### src/rtl/wb_stage_pipe.sv
// Writeback stage: owns the MEM/WB register, waits on variable-latency load
// data, aligns and extends sub-word loads, and drives the register-file write
// port (also used as the forwarding copy).
//
// state      | meaning
// -----------+------------------------------------------------------------
// S_EMPTY    | nothing to retire, ready to accept
// S_WAIT     | load accepted, waiting for dmem_rvalid_i, memory stage stalled
// S_FULL     | result registered, retiring this cycle, can accept again
module wb_stage_pipe #(
  parameter int XLEN   = 32,
  parameter int REG_AW = 5,
  parameter int SRC_W  = 2
) (
  input  logic              clk,
  input  logic              rst,
  input  logic              m_valid_i,
  output logic              m_ready_o,
  input  logic [XLEN-1:0]   alu_result_i,
  input  logic [XLEN-1:0]   pc_plus4_i,
  input  logic [XLEN-1:0]   imm_i,
  input  logic [REG_AW-1:0] rd_i,
  input  logic              reg_write_i,
  input  logic [SRC_W-1:0]  result_src_i,
  input  logic [2:0]        load_f3_i,
  input  logic              dmem_rvalid_i,
  input  logic [XLEN-1:0]   dmem_rdata_i,
  output logic              rf_we_o,
  output logic [REG_AW-1:0] rf_waddr_o,
  output logic [XLEN-1:0]   rf_wdata_o,
  output logic              retire_o,
  output logic              misalign_o
);

  localparam int LANE_W = $clog2(XLEN / 8);

  localparam logic [1:0] S_EMPTY = 2'd0;
  localparam logic [1:0] S_WAIT  = 2'd1;
  localparam logic [1:0] S_FULL  = 2'd2;

  logic [1:0]        state;
  logic [REG_AW-1:0] ld_rd;
  logic              ld_rw;
  logic [LANE_W-1:0] ld_lane;
  logic [2:0]        ld_f3;

  logic              accept;
  logic              is_load;
  logic [XLEN-1:0]   nl_val;
  logic [XLEN-1:0]   ld_shift;
  logic [XLEN-1:0]   ld_val;
  logic              ld_fault;

  assign m_ready_o = (state != S_WAIT);
  assign accept    = m_valid_i & m_ready_o;
  assign is_load   = (result_src_i == SRC_W'(1));

  // Result mux for instructions that retire without waiting on memory.
  always_comb begin
    nl_val = '0;
    case (result_src_i)
      SRC_W'(0): nl_val = alu_result_i;
      SRC_W'(2): nl_val = pc_plus4_i;
      SRC_W'(3): nl_val = imm_i;
      default:   nl_val = '0;
    endcase
  end

  // Lane alignment, extension and fault detection for returning load data.
  // A faulting load retires with zero data so nothing stale is forwarded.
  always_comb begin
    ld_shift = dmem_rdata_i >> {ld_lane, 3'b000};
    ld_val   = '0;
    ld_fault = 1'b0;
    case (ld_f3)
      3'd0: ld_val = XLEN'($signed(ld_shift[7:0]));
      3'd1: begin
        ld_val   = XLEN'($signed(ld_shift[15:0]));
        ld_fault = ld_lane[0];
      end
      3'd2: begin
        ld_val   = XLEN'($signed(ld_shift[31:0]));
        ld_fault = (ld_lane[1:0] != 2'b00);
      end
      3'd3: begin
        if (XLEN == 64) begin
          ld_val   = ld_shift;
          ld_fault = (ld_lane != '0);
        end else begin
          ld_fault = 1'b1;
        end
      end
      3'd4: ld_val = XLEN'(ld_shift[7:0]);
      3'd5: begin
        ld_val   = XLEN'(ld_shift[15:0]);
        ld_fault = ld_lane[0];
      end
      3'd6: begin
        if (XLEN == 64) begin
          ld_val   = XLEN'(ld_shift[31:0]);
          ld_fault = (ld_lane[1:0] != 2'b00);
        end else begin
          ld_fault = 1'b1;
        end
      end
      default: ld_fault = 1'b1;
    endcase
    if (ld_fault) ld_val = '0;
  end

  // State machine; the retire outputs are registered on entry to S_FULL so
  // they are valid for exactly the S_FULL cycle and the write data holds after.
  always_ff @(posedge clk) begin
    if (rst) begin
      state      <= S_EMPTY;
      ld_rd      <= '0;
      ld_rw      <= 1'b0;
      ld_lane    <= '0;
      ld_f3      <= '0;
      rf_we_o    <= 1'b0;
      rf_waddr_o <= '0;
      rf_wdata_o <= '0;
      retire_o   <= 1'b0;
      misalign_o <= 1'b0;
    end else begin
      rf_we_o    <= 1'b0;
      retire_o   <= 1'b0;
      misalign_o <= 1'b0;
      case (state)
        S_EMPTY, S_FULL: begin
          if (accept && is_load) begin
            state   <= S_WAIT;
            ld_rd   <= rd_i;
            ld_rw   <= reg_write_i;
            ld_lane <= alu_result_i[LANE_W-1:0];
            ld_f3   <= load_f3_i;
          end else if (accept) begin
            state      <= S_FULL;
            rf_we_o    <= reg_write_i & (rd_i != '0);
            rf_waddr_o <= rd_i;
            rf_wdata_o <= nl_val;
            retire_o   <= 1'b1;
          end else begin
            state <= S_EMPTY;
          end
        end
        S_WAIT: begin
          if (dmem_rvalid_i) begin
            state      <= S_FULL;
            rf_we_o    <= ld_rw & (ld_rd != '0) & ~ld_fault;
            rf_waddr_o <= ld_rd;
            rf_wdata_o <= ld_val;
            retire_o   <= 1'b1;
            misalign_o <= ld_fault;
          end
        end
        default: state <= S_EMPTY;
      endcase
    end
  end

endmodule

### config.mk
export PLATFORM = ihp-sg13g2
export DESIGN_NAME = wb_stage_pipe
export DESIGN_NICKNAME = d
export VERILOG_FILES = /design/src/rtl/wb_stage_pipe.sv
export SDC_FILE = /design/constraint.sdc
export NUM_CORES = 1
export LEC_CHECK = 0
export ABC_AREA = 1
export BUFFER_PORTS_ARGS = -buffer_cell sg13g2_buf_2
export CORE_MARGIN = 20
export CORE_UTILIZATION = 42
export CTS_BUF_LIST = sg13g2_buf_4
export DETAILED_ROUTE_END_ITERATION = 8
export PLACE_DENSITY = 0.7
export REMOVE_ABC_BUFFERS = 1
export SETUP_SLACK_MARGIN = 0.1
export SLEW_MARGIN = 30
export SYNTH_ARGS = -nofsm -noshare
export SYNTH_HDL_FRONTEND = slang
export SYNTH_SLANG_ARGS = --single-unit
### constraint.sdc
create_clock -name clk -period 2.3 [get_ports clk]
set_input_delay 0.23 -clock clk [delete_from_list [all_inputs] [get_ports clk]]
set_output_delay 0.23 -clock clk [all_outputs]
set_load 0.02 [all_outputs]
**After elaboration in Yosys (flattened, before gate mapping)**

Cells that the tools add are included.

- Logic and storage cells: 69
- Register bits after elaboration: 53
- Output and inout bits: 41
- Input bits: 143

- Bitwise operators: 7
- Equality and inequality tests: 13
- Mux-type cells: 24
- Reductions and logical operators: 14
- Shift operators: 1

Operators with widths:

| operator | number |
|---|---|
| $pmux W32 S5 | 1 |
| $mux W32 | 4 |
| $pmux W32 S3 | 1 |
| $pmux W32 S2 | 1 |
| $shr A32 B5 Y32 | 1 |
| $mux W5 | 3 |
| $pmux W5 S2 | 1 |
| $reduce_bool A5 Y1 | 2 |
| $eq A2 B2 Y1 const B | 3 |
| $eq A3 B3 Y1 const B | 2 |
| $mux W1 | 6 |
| $mux W2 | 3 |
| $ne A2 B2 Y1 const B | 3 |
| $reduce_or A2 Y1 | 3 |
| $and A1 B1 Y1 | 4 |
| $eq A2 B1 Y1 const B | 2 |
| $logic_not A2 Y1 | 2 |
| $pmux W1 S2 | 2 |
| $pmux W2 S2 | 1 |
| $reduce_and A4 Y1 | 1 |
| $reduce_bool A2 Y1 | 2 |
| $eq A3 B1 Y1 const B | 1 |
| $eq A3 B2 Y1 const B | 1 |
| $logic_not A3 Y1 | 1 |
| other kinds (6) | 8 |

**Logic depth before layout (Yosys ltp)**

Gate-level depths: netlist of run 1.

- Depth after elaboration: 7
- Mapped depth: 11
- Mapped depth without buffers: 9

**Worst setup path before layout of run 1**

OpenSTA, ideal clock, no wires.

- Path type: reg2reg
- Start point: register ld_lane[1]
- End point: register rf_wdata_o[26]
- Buffers on the path: 2
- Clock period less this slack: 1.037 ns
- Arrival: 0.915 ns
- Setup slack: 1.263 ns
- Library setup time: 0.122 ns
- Stages on the path, launching flop included: 10
- Cells stage by stage: dfrbpq_1 > buf_16 > inv_8 > nand3_1 > a21oi_2 > nand2_2 > inv_8 > buf_16 > nand2_2 > a21oi_2

- Cells in the longest elaborated chain, start to end: 5
- Elaborated cells between the ends (all ways): 7
- Classes of those cells: 1 x shift; 5 x mux; 1 x reduce/logical

RTL lines:

| what | RTL line | RTL |
|---|---|---|
| start: declaration | 44 | `logic [LANE_W-1:0] ld_lane;` |
| start signal: assignment | 135 | `ld_lane <= alu_result_i[LANE_W-1:0];` |
| $shr A32 B5 Y32 / $reduce_bool A2 Y1 (equally long branches) | 72, 83 |  |
| $pmux W32 S5 / $pmux W1 S3 (equally long branches) | 75 | `case (ld_f3)` |
| $mux W32 * | 108 | `if (ld_fault) ld_val = '0;` |
| $mux W32 * | 148 | `if (dmem_rvalid_i) begin` |
| $pmux W32 S2 * | 129 | `case (state)` |
| end signal: assignment | 141 | `rf_wdata_o <= nl_val;` |
| end signal: assignment | 152 | `rf_wdata_o <= ld_val;` |
| end: declaration | 30 | `output logic [XLEN-1:0] rf_wdata_o,` |

Mark *: on every way between the ends. The rest lies on a longest branch, timed or not. The select of a mux whose other input is x is not followed.
A chain may end at the register's enable or synchronous reset.

**Worst setup path after layout of run 1**

- Start point: register state[0]
- End point: register rf_wdata_o[23]

- Cells in the longest elaborated chain, start to end: 5
- Elaborated cells between the ends (all ways): 13
- Classes of those cells: 6 x eq/ne; 1 x mux; 1 x bitwise; 5 x reduce/logical

RTL lines:

| what | RTL line | RTL |
|---|---|---|
| start: declaration | 41 | `logic [1:0] state;` |
| start signal: assignment | 115 | `state <= S_EMPTY;` |
| start signal: assignment | 132 | `state <= S_WAIT;` |
| start signal: assignment | 138 | `state <= S_FULL;` |
| $ne A2 B1 Y1 | 54 | `assign m_ready_o = (state != S_WAIT);` |
| $and A1 B1 Y1 | 55 | `assign accept = m_valid_i & m_ready_o;` |
| $logic_and A1 B1 Y1 | 131 | `if (accept && is_load) begin` |
| $ne A2 B2 Y1 (no source line) | n/a |  |
| $reduce_and A4 Y1 (no source line) | n/a |  |

Several ways; a longest one is shown, not always the timed one.

==> flow_metrics.py, run 1 <==
metrics = {
    "critical_path": {
        "path_max_fanout": 8,
        "reg2reg_depth": 10,
        "cpLargestDelayFamily": "buffers and inverters",
        "slowest_delay_ns": 0.22,
        "critical_path.slowest_cell": "buf_1",
        "r2r_slack_ns": 0.69,
        "r2r-start": "state[0]$_SDFFE_PP0P_",
        "path_cells": "inv_2 -> nor2_2 -> inv_4 -> nor2_2 -> inv_1 -> nand2_1 -> buf_1 -> buf_1 -> o21ai_1 -> a21oi_2",
        "cp_num_buf_inv": 5,
        "required_ns": 2.42,
        "endpoint_kind": "flop",
        "r2r_end": "rf_wdata_o[23]$_SDFFE_PP0P_",
        "critPathKind": "flop to flop",
        "arrival_ns": 1.73,
        "worstSetupStartpointType": "flop",
    },
    "timing": {
        "rsz0062_at_grt": "false",
        "drv_fanout": 0,
        "fin_crit_sh_pct": 70.10,
        "worst_pin_slew_ns": 0.4206,
        "clock.fmax_mhz": 620.2,
        "whs_ns": 0.1553,
        "slew_violations": 0,
        "min_period_ns": 1.612,
        "hold_violations": 0,
        "max_slew_margin_pct": 83.23,
        "setup_viol": 0,
        "skew_ns": 0.008397,
        "setup_tns_ns": 0,
    },
    "clock_tree": {
        "cts-buffers-inserted": 9,
        "postCtsSetupBuffers": 0,
        "clkTransAtPathRegs_ns": 0.05,
        "cts_resized": 0,
        "clockRootBuffer": "buf_4",
        "cts_num_sinks": 53,
        "cts_tree": "done",
        "clkLatencyLatePin_ns": 0.24,
        "h-tree-depth": 3,
        "postCtsHoldBufs": 0,
        "cts_buffer_depth": 2,
    },
    "yosys": {
        "synth_most_common_cell": "nand2_1",
        "synth_top_area_cell": "dfrbpq_1",
        "ys_ff_latch": 53,
        "synth_area_leaders": "dfrbpq_1, o21ai_1, nand2_1",
        "synth_area_um2": 7405,
        "yosysSeqAreaShare_pct": 35.07,
        "syn_avg_cell_area_um2": 12.95,
        "synth_flop_cell": "dfrbpq_1",
        "synth_warnings": 1,
        "yosysUniqueCellTypes": 27,
        "syn_inst": 572,
        "synthTopCellsByCount": "nand2_1, o21ai_1, a21oi_1",
        "synth_top_area_share_pct": 35.07,
    },
    "floorplanning": {
        "io_pins": 184,
        "start_util_pct": 43.49,
        "die_x_um": 172.8,
        "num_rows": 34,
        "die_h_um": 172.8,
        "tap_cells": 0,
        "dieArea_um2": 29850,
        "core_area_um2": 17030,
    },
    "power": {
        "power_mw": 2.217,
        "p_int_mw": 1.669,
        "combPwrFrac_pct": 22.7,
        "p_leak_nw": 513.4,
        "ir_drop_mv": 4.058,
        "switching_share_pct": 24.66,
        "p_per_area_nw_per_um2": 235.1,
        "seqPwrFrac_pct": 60.9,
        "pwr-share-clk_pct": 16.4,
        "p_sw_mw": 0.5467,
    },
    "route": {
        "dr_wl_metal4_um": 919,
        "drt_iter0_drc": 257,
        "wl_metal2_um": 12070,
        "detail-route-antenna-nets": 0,
        "dr.pass1.iters": 4,
        "routed-wl-metal3_um": 9040,
        "wire_per_inst_um": 26.54,
        "wl_um": 22030,
        "via_per_inst": 5.742,
        "remaining_drc_errors": 0,
        "num_vias": 4766,
    },
    "global_routing": {
        "grt_max_degree": 9,
        "grt_pass1_vias": 4652,
        "antenna_found_initial": 0,
        "grtUsageTotal_pct": 9.828,
        "grt_pass1_wl_um": 32210,
        "overflow": 0,
    },
    "place": {
        "dp_hpwl_um": 18780,
        "place_inst": 818,
        "placed_cell_area_um2": 9281,
        "io_buffers": 183,
        "gp_congestion": 0.5551,
    },
    "hold_path": {
        "hold_end": "retire_o$_SDFF_PP0_",
        "hold_class": "input pin to flop",
        "hold_depth": 2,
        "holdCritStartpoint": "rst",
    },
    "cells_and_area": {
        "n_antenna_cell": 0,
        "area_growth_pct": 27.32,
        "fin_area_um2": 9428,
        "layout-drive-gt1-share_pct": 31.69,
        "fin_nets": 972,
        "fin_cells": 830,
    },
    "flow_run": {
        "cap_violations": 0,
    },
    "outcome": {
        "status": "completed",
    },
}
-- final cells by class --
| type | count | area (um2) |
|---|---|---|
| Clock buffer | 9 | 130.6 |
| Clock inverter | 3 | 16.33 |
| Fill cell | 1045 | 7599 |
| Inverter | 45 | 286.7 |
| Multi-Input combinational cell | 425 | 3923 |
| Sequential cell | 53 | 2596 |
| Tie cell | 53 | 384.7 |
| Timing Repair Buffer | 242 | 2090 |
-- placed cells by master (no fill, tap or decap), types with 15 or more instances in the layout --
master / n
buf_2: 184
nand2_1: 85
o21ai_1: 70
a21oi_1: 64
buf_1: 58
nor2_1: 53
dfrbpq_1: 53
tiehi: 53
inv_1: 41
nand3_1: 37
a22oi_1: 32
a21oi_2: 31
nand2_2: 23
nor3_1: 15
-- state kept, by name (all words and copies together) (netlist names) --
register	cells
misalign_o	1
rf_waddr_o	5
retire_o	1
state	2
rf_we_o	1
ld_rd	5
ld_f3	3
rf_wdata_o	32
ld_lane	2
ld_rw	1
-- worst max-delay path by stage --
| stage | startpoint | to | slack (ns) | cells after the start |
|---|---|---|---|---|
| detailed placement | state[0]$_SDFFE_PP0P_ | rf_wdata_o[23]$_SDFFE_PP0P_ | 0.71 | 10 |
| floorplan | state[0]$_SDFFE_PP0P_ | rf_wdata_o[16]$_SDFFE_PP0P_ | 0.43 | 9 |
| global route | state[0]$_SDFFE_PP0P_ | rf_wdata_o[23]$_SDFFE_PP0P_ | 0.55 | 10 |
| global placement | state[0]$_SDFFE_PP0P_ | rf_wdata_o[29]$_SDFFE_PP0P_ | 0.84 | 10 |
| finish | state[0]$_SDFFE_PP0P_ | rf_wdata_o[23]$_SDFFE_PP0P_ | 0.69 | 10 |
| CTS | state[0]$_SDFFE_PP0P_ | rf_wdata_o[23]$_SDFFE_PP0P_ | 0.70 | 10 |
-- layer usage --
layer / global-route usage [%] / part of all wire [%]
Metal5: 0 / 0
Metal2: 26.46 / 55
Metal4: 0 / 4.2
Metal3: 14.26 / 41
-- worst reg2reg max path, delay by kind of cell, from the launching register on --
kind                   cells  stage delay, ns
flip-flops                 1            0.21
AND/OR/NAND/NOR            3            0.43
buffers and inverters      5            0.64
AO/OA/AOI/OAI              2            0.21
-- through the flow --
stage,util [%],setup slack (ns)
final,55.37,0.6877
after global routing,55.37,0.5467
after CTS,55.37,0.6964
after detailed placement,54.51,0.7105
after global placement,54.51,0.8428
after floorplan,-,0.4314
-- power groups by stage --
stage | logic, mW | registers [mW] | clock network, mW
5_1_grt | 0.553 | 1.35 | 0.410
3_5_place_dp | 0.497 | 1.37 | 0
3_3_place_gp | 0.483 | 1.37 | 0
2_1_floorplan | 0.236 | 1.40 | 0
6_report | 0.502 | 1.35 | 0.364
4_1_cts | 0.499 | 1.35 | 0.380
-- logic make-up (layout without fill, tap and decap cells) --
logic type             Yosys count  after routing  synth area share, %
AND/OR/NAND/NOR                227            227                25.61
AO/OA/AOI/OAI                  198            198                27.36
buffers and inverters           93            299                11.86
flip-flops                      53             53                35.07
other                            1             53              0.09803
Note: power is estimated with default switching activity, not from simulation.
==> run 2, diff against run 1 <==
- clock period: 2.3 -> 1.6 ns (I/O delays scaled with it)
==> flow_metrics.py, run 2 (same netlist as run 1, synthesis figures left out) <==
metrics = {
    "power": {
        "p_leak_nw": 505.4,
        "p_per_area_nw_per_um2": 334.6,
        "combPwrFrac_pct": 23.0,
        "seqPwrFrac_pct": 60.7,
        "pwr-share-clk_pct": 16.3,
        "ir_drop_mv": 4.039,
        "switching_share_pct": 24.59,
        "p_int_mw": 2.410,
        "p_sw_mw": 0.7863,
    },
    "clock_tree": {
        "postCtsSetupBuffers": 0,
        "cts_tree": "done",
        "h-tree-depth": 3,
        "cts_resized": 0,
        "cts_num_sinks": 53,
        "clockRootBuffer": "buf_4",
        "clkLatencyLatePin_ns": 0.24,
        "cts-buffers-inserted": 9,
        "clkTransAtPathRegs_ns": 0.05,
        "cts_buffer_depth": 2,
        "postCtsHoldBufs": 0,
    },
    "route": {
        "remaining_drc_errors": 0,
        "detail-route-antenna-nets": 0,
        "num_vias": 4822,
        "wire_per_inst_um": 26.05,
        "wl_um": 22010,
        "drt_iter0_drc": 320,
        "via_per_inst": 5.707,
        "dr.pass1.iters": 4,
    },
    "cells_and_area": {
        "area_growth_pct": 29.04,
        "final_common_cell": "buf_2",
        "n_antenna_cell": 0,
        "top_regs": "rf_wdata_o: 32 flops, ld_rd: 5 flops, rf_waddr_o: 5 flops",
        "fin_area_um2": 9555,
        "largest_reg_flops": 32,
        "largest-register": "rf_wdata_o",
        "layout-drive-gt1-share_pct": 31.95,
        "final_cell_mix": "buf_2, nand2_1, o21ai_1",
        "fin_nets": 987,
    },
    "global_routing": {
        "grt_max_degree": 9,
        "antenna_found_initial": 0,
        "grt_pass1_wl_um": 32480,
        "grt_pass1_vias": 4738,
        "grtUsageTotal_pct": 9.805,
        "overflow": 0,
    },
    "place": {
        "io_buffers": 183,
        "gp_congestion": 0.5484,
        "placed_cell_area_um2": 9408,
        "post-place-ws_ns": 0.2616,
        "dp_hpwl_um": 18620,
    },
    "flow_run": {
        "cap_violations": 0,
    },
    "floorplanning": {
        "core_area_um2": 17030,
        "dieArea_um2": 29850,
        "num_rows": 34,
        "tap_cells": 0,
        "die_x_um": 172.8,
        "io_pins": 184,
        "start_util_pct": 43.49,
        "die_h_um": 172.8,
    },
    "timing": {
        "worst_pin_slew_ns": 0.4152,
        "setup_tns_ns": 0,
        "setup_ws_ns": 0.2498,
        "hold_violations": 0,
        "fin_crit_sh_pct": 84.39,
        "rsz0062_at_grt": "false",
        "slew_violations": 0,
        "max_slew_margin_pct": 83.44,
        "setup_viol": 0,
        "min_period_ns": 1.350,
        "drv_fanout": 0,
        "skew_ns": 0.009153,
        "clock.fmax_mhz": 740.6,
    },
    "outcome": {
        "status": "completed",
    },
    "critical_path": {
        "cpMostUsedCell": "nand2_1",
        "worstSetupStartpointType": "flop",
        "endpoint_kind": "flop",
        "required_ns": 1.71,
        "critPathKind": "flop to flop",
        "path_max_fanout": 7,
        "path_cells": "buf_1 -> nand2_1 -> nand3_1 -> nand3_1 -> buf_1 -> nand2_1 -> nand2_1 -> a21oi_1",
        "arrival_ns": 1.46,
        "critical_path.slowest_cell": "nand3_1",
        "slowest_delay_ns": 0.28,
    },
    "hold_path": {
        "hold_class": "input pin to flop",
    },
}
==> run 2: path summary, 6_finish.rpt <==
path / start / end / slack, ns / cells past startpoint
setup / recovery: ld_lane[0]$_SDFFE_PP0P_ / rf_wdata_o[9]$_SDFFE_PP0P_ / 0.25 / 8
hold reg to reg: ld_rw$_SDFFE_PP0P_ / ld_rw$_SDFFE_PP0P_ / 0.31 / 2
hold / removal: rst / state[1]$_SDFFE_PP0P_ / 0.09 / 2
setup reg to reg: ld_lane[0]$_SDFFE_PP0P_ / rf_wdata_o[9]$_SDFFE_PP0P_ / 0.25 / 8
==> run 2: worst max-delay path: cells and delay by family, from the launching register on <==
kind / cells / cell delay [ns]
simple gates: 5 / 0.56
flops: 1 / 0.23
buf+inv: 2 / 0.35
compound gates: 1 / 0.08
==> run 2: metal layers <==
layer / vias up / global-route usage, % / wire length [um]
Metal1: 2473 / - / -
Metal2: 2157 / 26.56 / 11760
Metal3: 192 / 14.07 / 8869
Metal4: 0 / 0.04635 / 1387
Metal5: - / 0 / 0
==> run 2: cell type report <==
type	count	area, um2
inverters	45	286.7
clock inverters	3	16.33
clock buffers	9	130.6
flip-flops and latches	53	2596
multi-input cells	425	3923
repair buffers	257	2217
fillers	1049	7472
tie cells	53	384.7
==> run 2: stage by stage <==
stage               utilization, %  hold slack [ns]  total power [mW]  instances
floorplan                        -           0.2127             2.353        576
global placement             55.25           0.2814             2.678        833
detailed placement           55.25           0.2952             2.698        833
CTS                          56.12          0.07909             3.204        845
global route                 56.12          0.07601             3.334        845
finish                       56.12          0.09253             3.197        845
==> run 2: power groups by stage <==
stage | clock network, mW | registers, mW | logic [mW]
global placement | 0 | 1.96 | 0.714
CTS | 0.530 | 1.94 | 0.733
global route | 0.578 | 1.95 | 0.811
detailed placement | 0 | 1.97 | 0.731
finish | 0.521 | 1.94 | 0.736
floorplan | 0 | 2.01 | 0.339
==> run 3, diff against run 2 <==
- clock period: 1.6 -> 1.3 ns (I/O delays scaled with it)
==> flow_metrics.py, run 3 (same netlist as run 1, synthesis figures left out) <==
metrics = {
    "cells_and_area": {
        "num-fill-cells": 1026,
        "largest_reg_flops": 32,
        "largest-register": "rf_wdata_o",
        "top_regs": "rf_wdata_o: 32 flops, ld_rd: 5 flops, rf_waddr_o: 5 flops",
        "final_common_cell": "buf_2",
        "layout-drive-gt1-share_pct": 36.31,
        "fin_cells": 851,
        "fin_nets": 993,
        "area_growth_pct": 32.84,
        "n_antenna_cell": 0,
        "utilization_pct": 57.77,
        "final_cell_mix": "buf_2, nand2_1, o21ai_1",
    },
    "critical_path": {
        "endpoint_kind": "flop",
        "reg2reg_depth": 8,
        "path_max_fanout": 8,
        "worstSetupStartpointType": "flop",
        "arrival_ns": 1.24,
        "critPathKind": "flop to flop",
        "required_ns": 1.42,
    },
    "global_routing": {
        "grt_max_degree": 9,
        "overflow": 0,
        "antenna_found_initial": 0,
        "grt_pass1_vias": 4782,
        "grtUsageTotal_pct": 9.930,
        "grt_pass1_wl_um": 32770,
    },
    "floorplanning": {
        "io_pins": 184,
        "tap_cells": 0,
        "num_rows": 34,
        "core_area_um2": 17030,
        "die_h_um": 172.8,
        "die_x_um": 172.8,
        "dieArea_um2": 29850,
        "start_util_pct": 43.49,
    },
    "power": {
        "power_mw": 4.005,
        "p_per_area_nw_per_um2": 407.2,
        "pwr-share-clk_pct": 16.5,
        "combPwrFrac_pct": 23.8,
        "p_sw_mw": 1.000,
        "ir_drop_mv": 9.691,
        "seqPwrFrac_pct": 59.7,
        "p_leak_nw": 494.0,
        "switching_share_pct": 24.98,
        "p_int_mw": 3.004,
    },
    "hold_path": {
        "hold_depth": 2,
        "hold_class": "input pin to flop",
    },
    "route": {
        "detail-route-antenna-nets": 0,
        "wire_per_inst_um": 26.49,
        "drt_iter0_drc": 241,
        "wl_um": 22540,
        "routed-wl-metal3_um": 9226,
        "num_vias": 4782,
        "via_per_inst": 5.619,
        "wl_metal2_um": 12340,
        "dr.pass1.iters": 4,
        "remaining_drc_errors": 0,
        "dr_wl_metal4_um": 977,
    },
    "clock_tree": {
        "clockRootBuffer": "buf_4",
        "postCtsHoldBufs": 0,
        "h-tree-depth": 3,
        "clkTransAtPathRegs_ns": 0.05,
        "cts_tree": "done",
        "clkLatencyLatePin_ns": 0.24,
        "cts_num_sinks": 53,
        "cts-buffers-inserted": 9,
        "cts_buffer_depth": 2,
    },
    "timing": {
        "setup_viol": 0,
        "slew_violations": 0,
        "rsz0062_at_grt": "true",
        "skew_ns": 0.01061,
        "clock.fmax_mhz": 888.4,
        "drv_fanout": 0,
        "max_slew_margin_pct": 90.34,
        "worst_pin_slew_ns": 0.2423,
        "hold_violations": 0,
        "min_period_ns": 1.126,
        "fin_crit_sh_pct": 86.59,
    },
    "place": {
        "gp_congestion": 0.5490,
        "dp_hpwl_um": 18890,
        "place_inst": 833,
        "io_buffers": 183,
    },
    "outcome": {
        "status": "completed",
    },
    "flow_run": {
        "cap_violations": 0,
    },
}
## run 3: changes by cell type in the layout (fill, tap and decap cells not counted), sizes merged
cell	previous run	this run
buf	266	272
## run 3: worst max-delay path, stage by stage (launching register included)
cell and delay [ns]:
dfrbpq_1 0.20, inv_1 0.08, nand3_1 0.15, a21oi_2 0.13
nand2_2 0.11, inv_8 0.06, buf_1 0.14, nand2_2 0.08
a21oi_2 0.06
## run 3: per-layer routing
metal   track usage, %  part of all wire, %
Metal2           26.28                   55
Metal4         0.09269                  4.3
Metal5               0                    0
Metal3           14.69                   41
## run 3: worst paths after layout
path / from / to / slack (ns)
worst max register to register: ld_f3[2]$_SDFFE_PP0P_ / rf_wdata_o[23]$_SDFFE_PP0P_ / 0.17
worst min-delay path: rst / state[0]$_SDFFE_PP0P_ / 0.05
worst min register to register: ld_rd[4]$_SDFFE_PP0P_ / ld_rd[4]$_SDFFE_PP0P_ / 0.31
worst max-delay path: ld_f3[2]$_SDFFE_PP0P_ / rf_wdata_o[23]$_SDFFE_PP0P_ / 0.17
## run 3: stage by stage
stage          setup TNS, ns  setup WS, ns  instance area (um2)  hold WS (ns)
2_1_floorplan         -19.88       -0.5686                 7190        0.1827
5_1_grt                    0       0.09323                 9836       0.03759
3_5_place_dp               0       0.04119                 9506        0.3014
6_report                   0        0.1744                 9836       0.05032
4_1_cts                    0       0.09962                 9693       0.03845
3_3_place_gp               0       0.08299                 9506        0.2791
## run 3: power by group through the flow
stage,sequential [mW],combinational [mW],clock [mW]
finish,2.39,0.955,0.660
global placement,2.42,0.898,0
floorplan,2.48,0.417,0
detailed placement,2.42,0.913,0
global route,2.40,1.05,0.733
CTS,2.39,0.929,0.684
## run 3: area by class of cell
cell class / count / area, um2 / area share, %
Inverter: 45 / 288.5 / 2.933
Timing Repair Buffer: 263 / 2431 / 24.72
Clock inverter: 3 / 16.33 / 0.1660
Clock buffer: 9 / 130.6 / 1.328
Sequential cell: 53 / 2600 / 26.43
Tie cell: 53 / 384.7 / 3.911
Multi-Input combinational cell: 425 / 3984 / 40.51
## run 3: timing repair
| action | 4_1_cts | 5_1_grt |
|---|---|---|
| gates resized for setup | 8 | 28 |
| endpoints found under the setup margin | 29 | 35 |
| setup buffers | 2 | 4 |
| pin swaps | 0 | 3 |
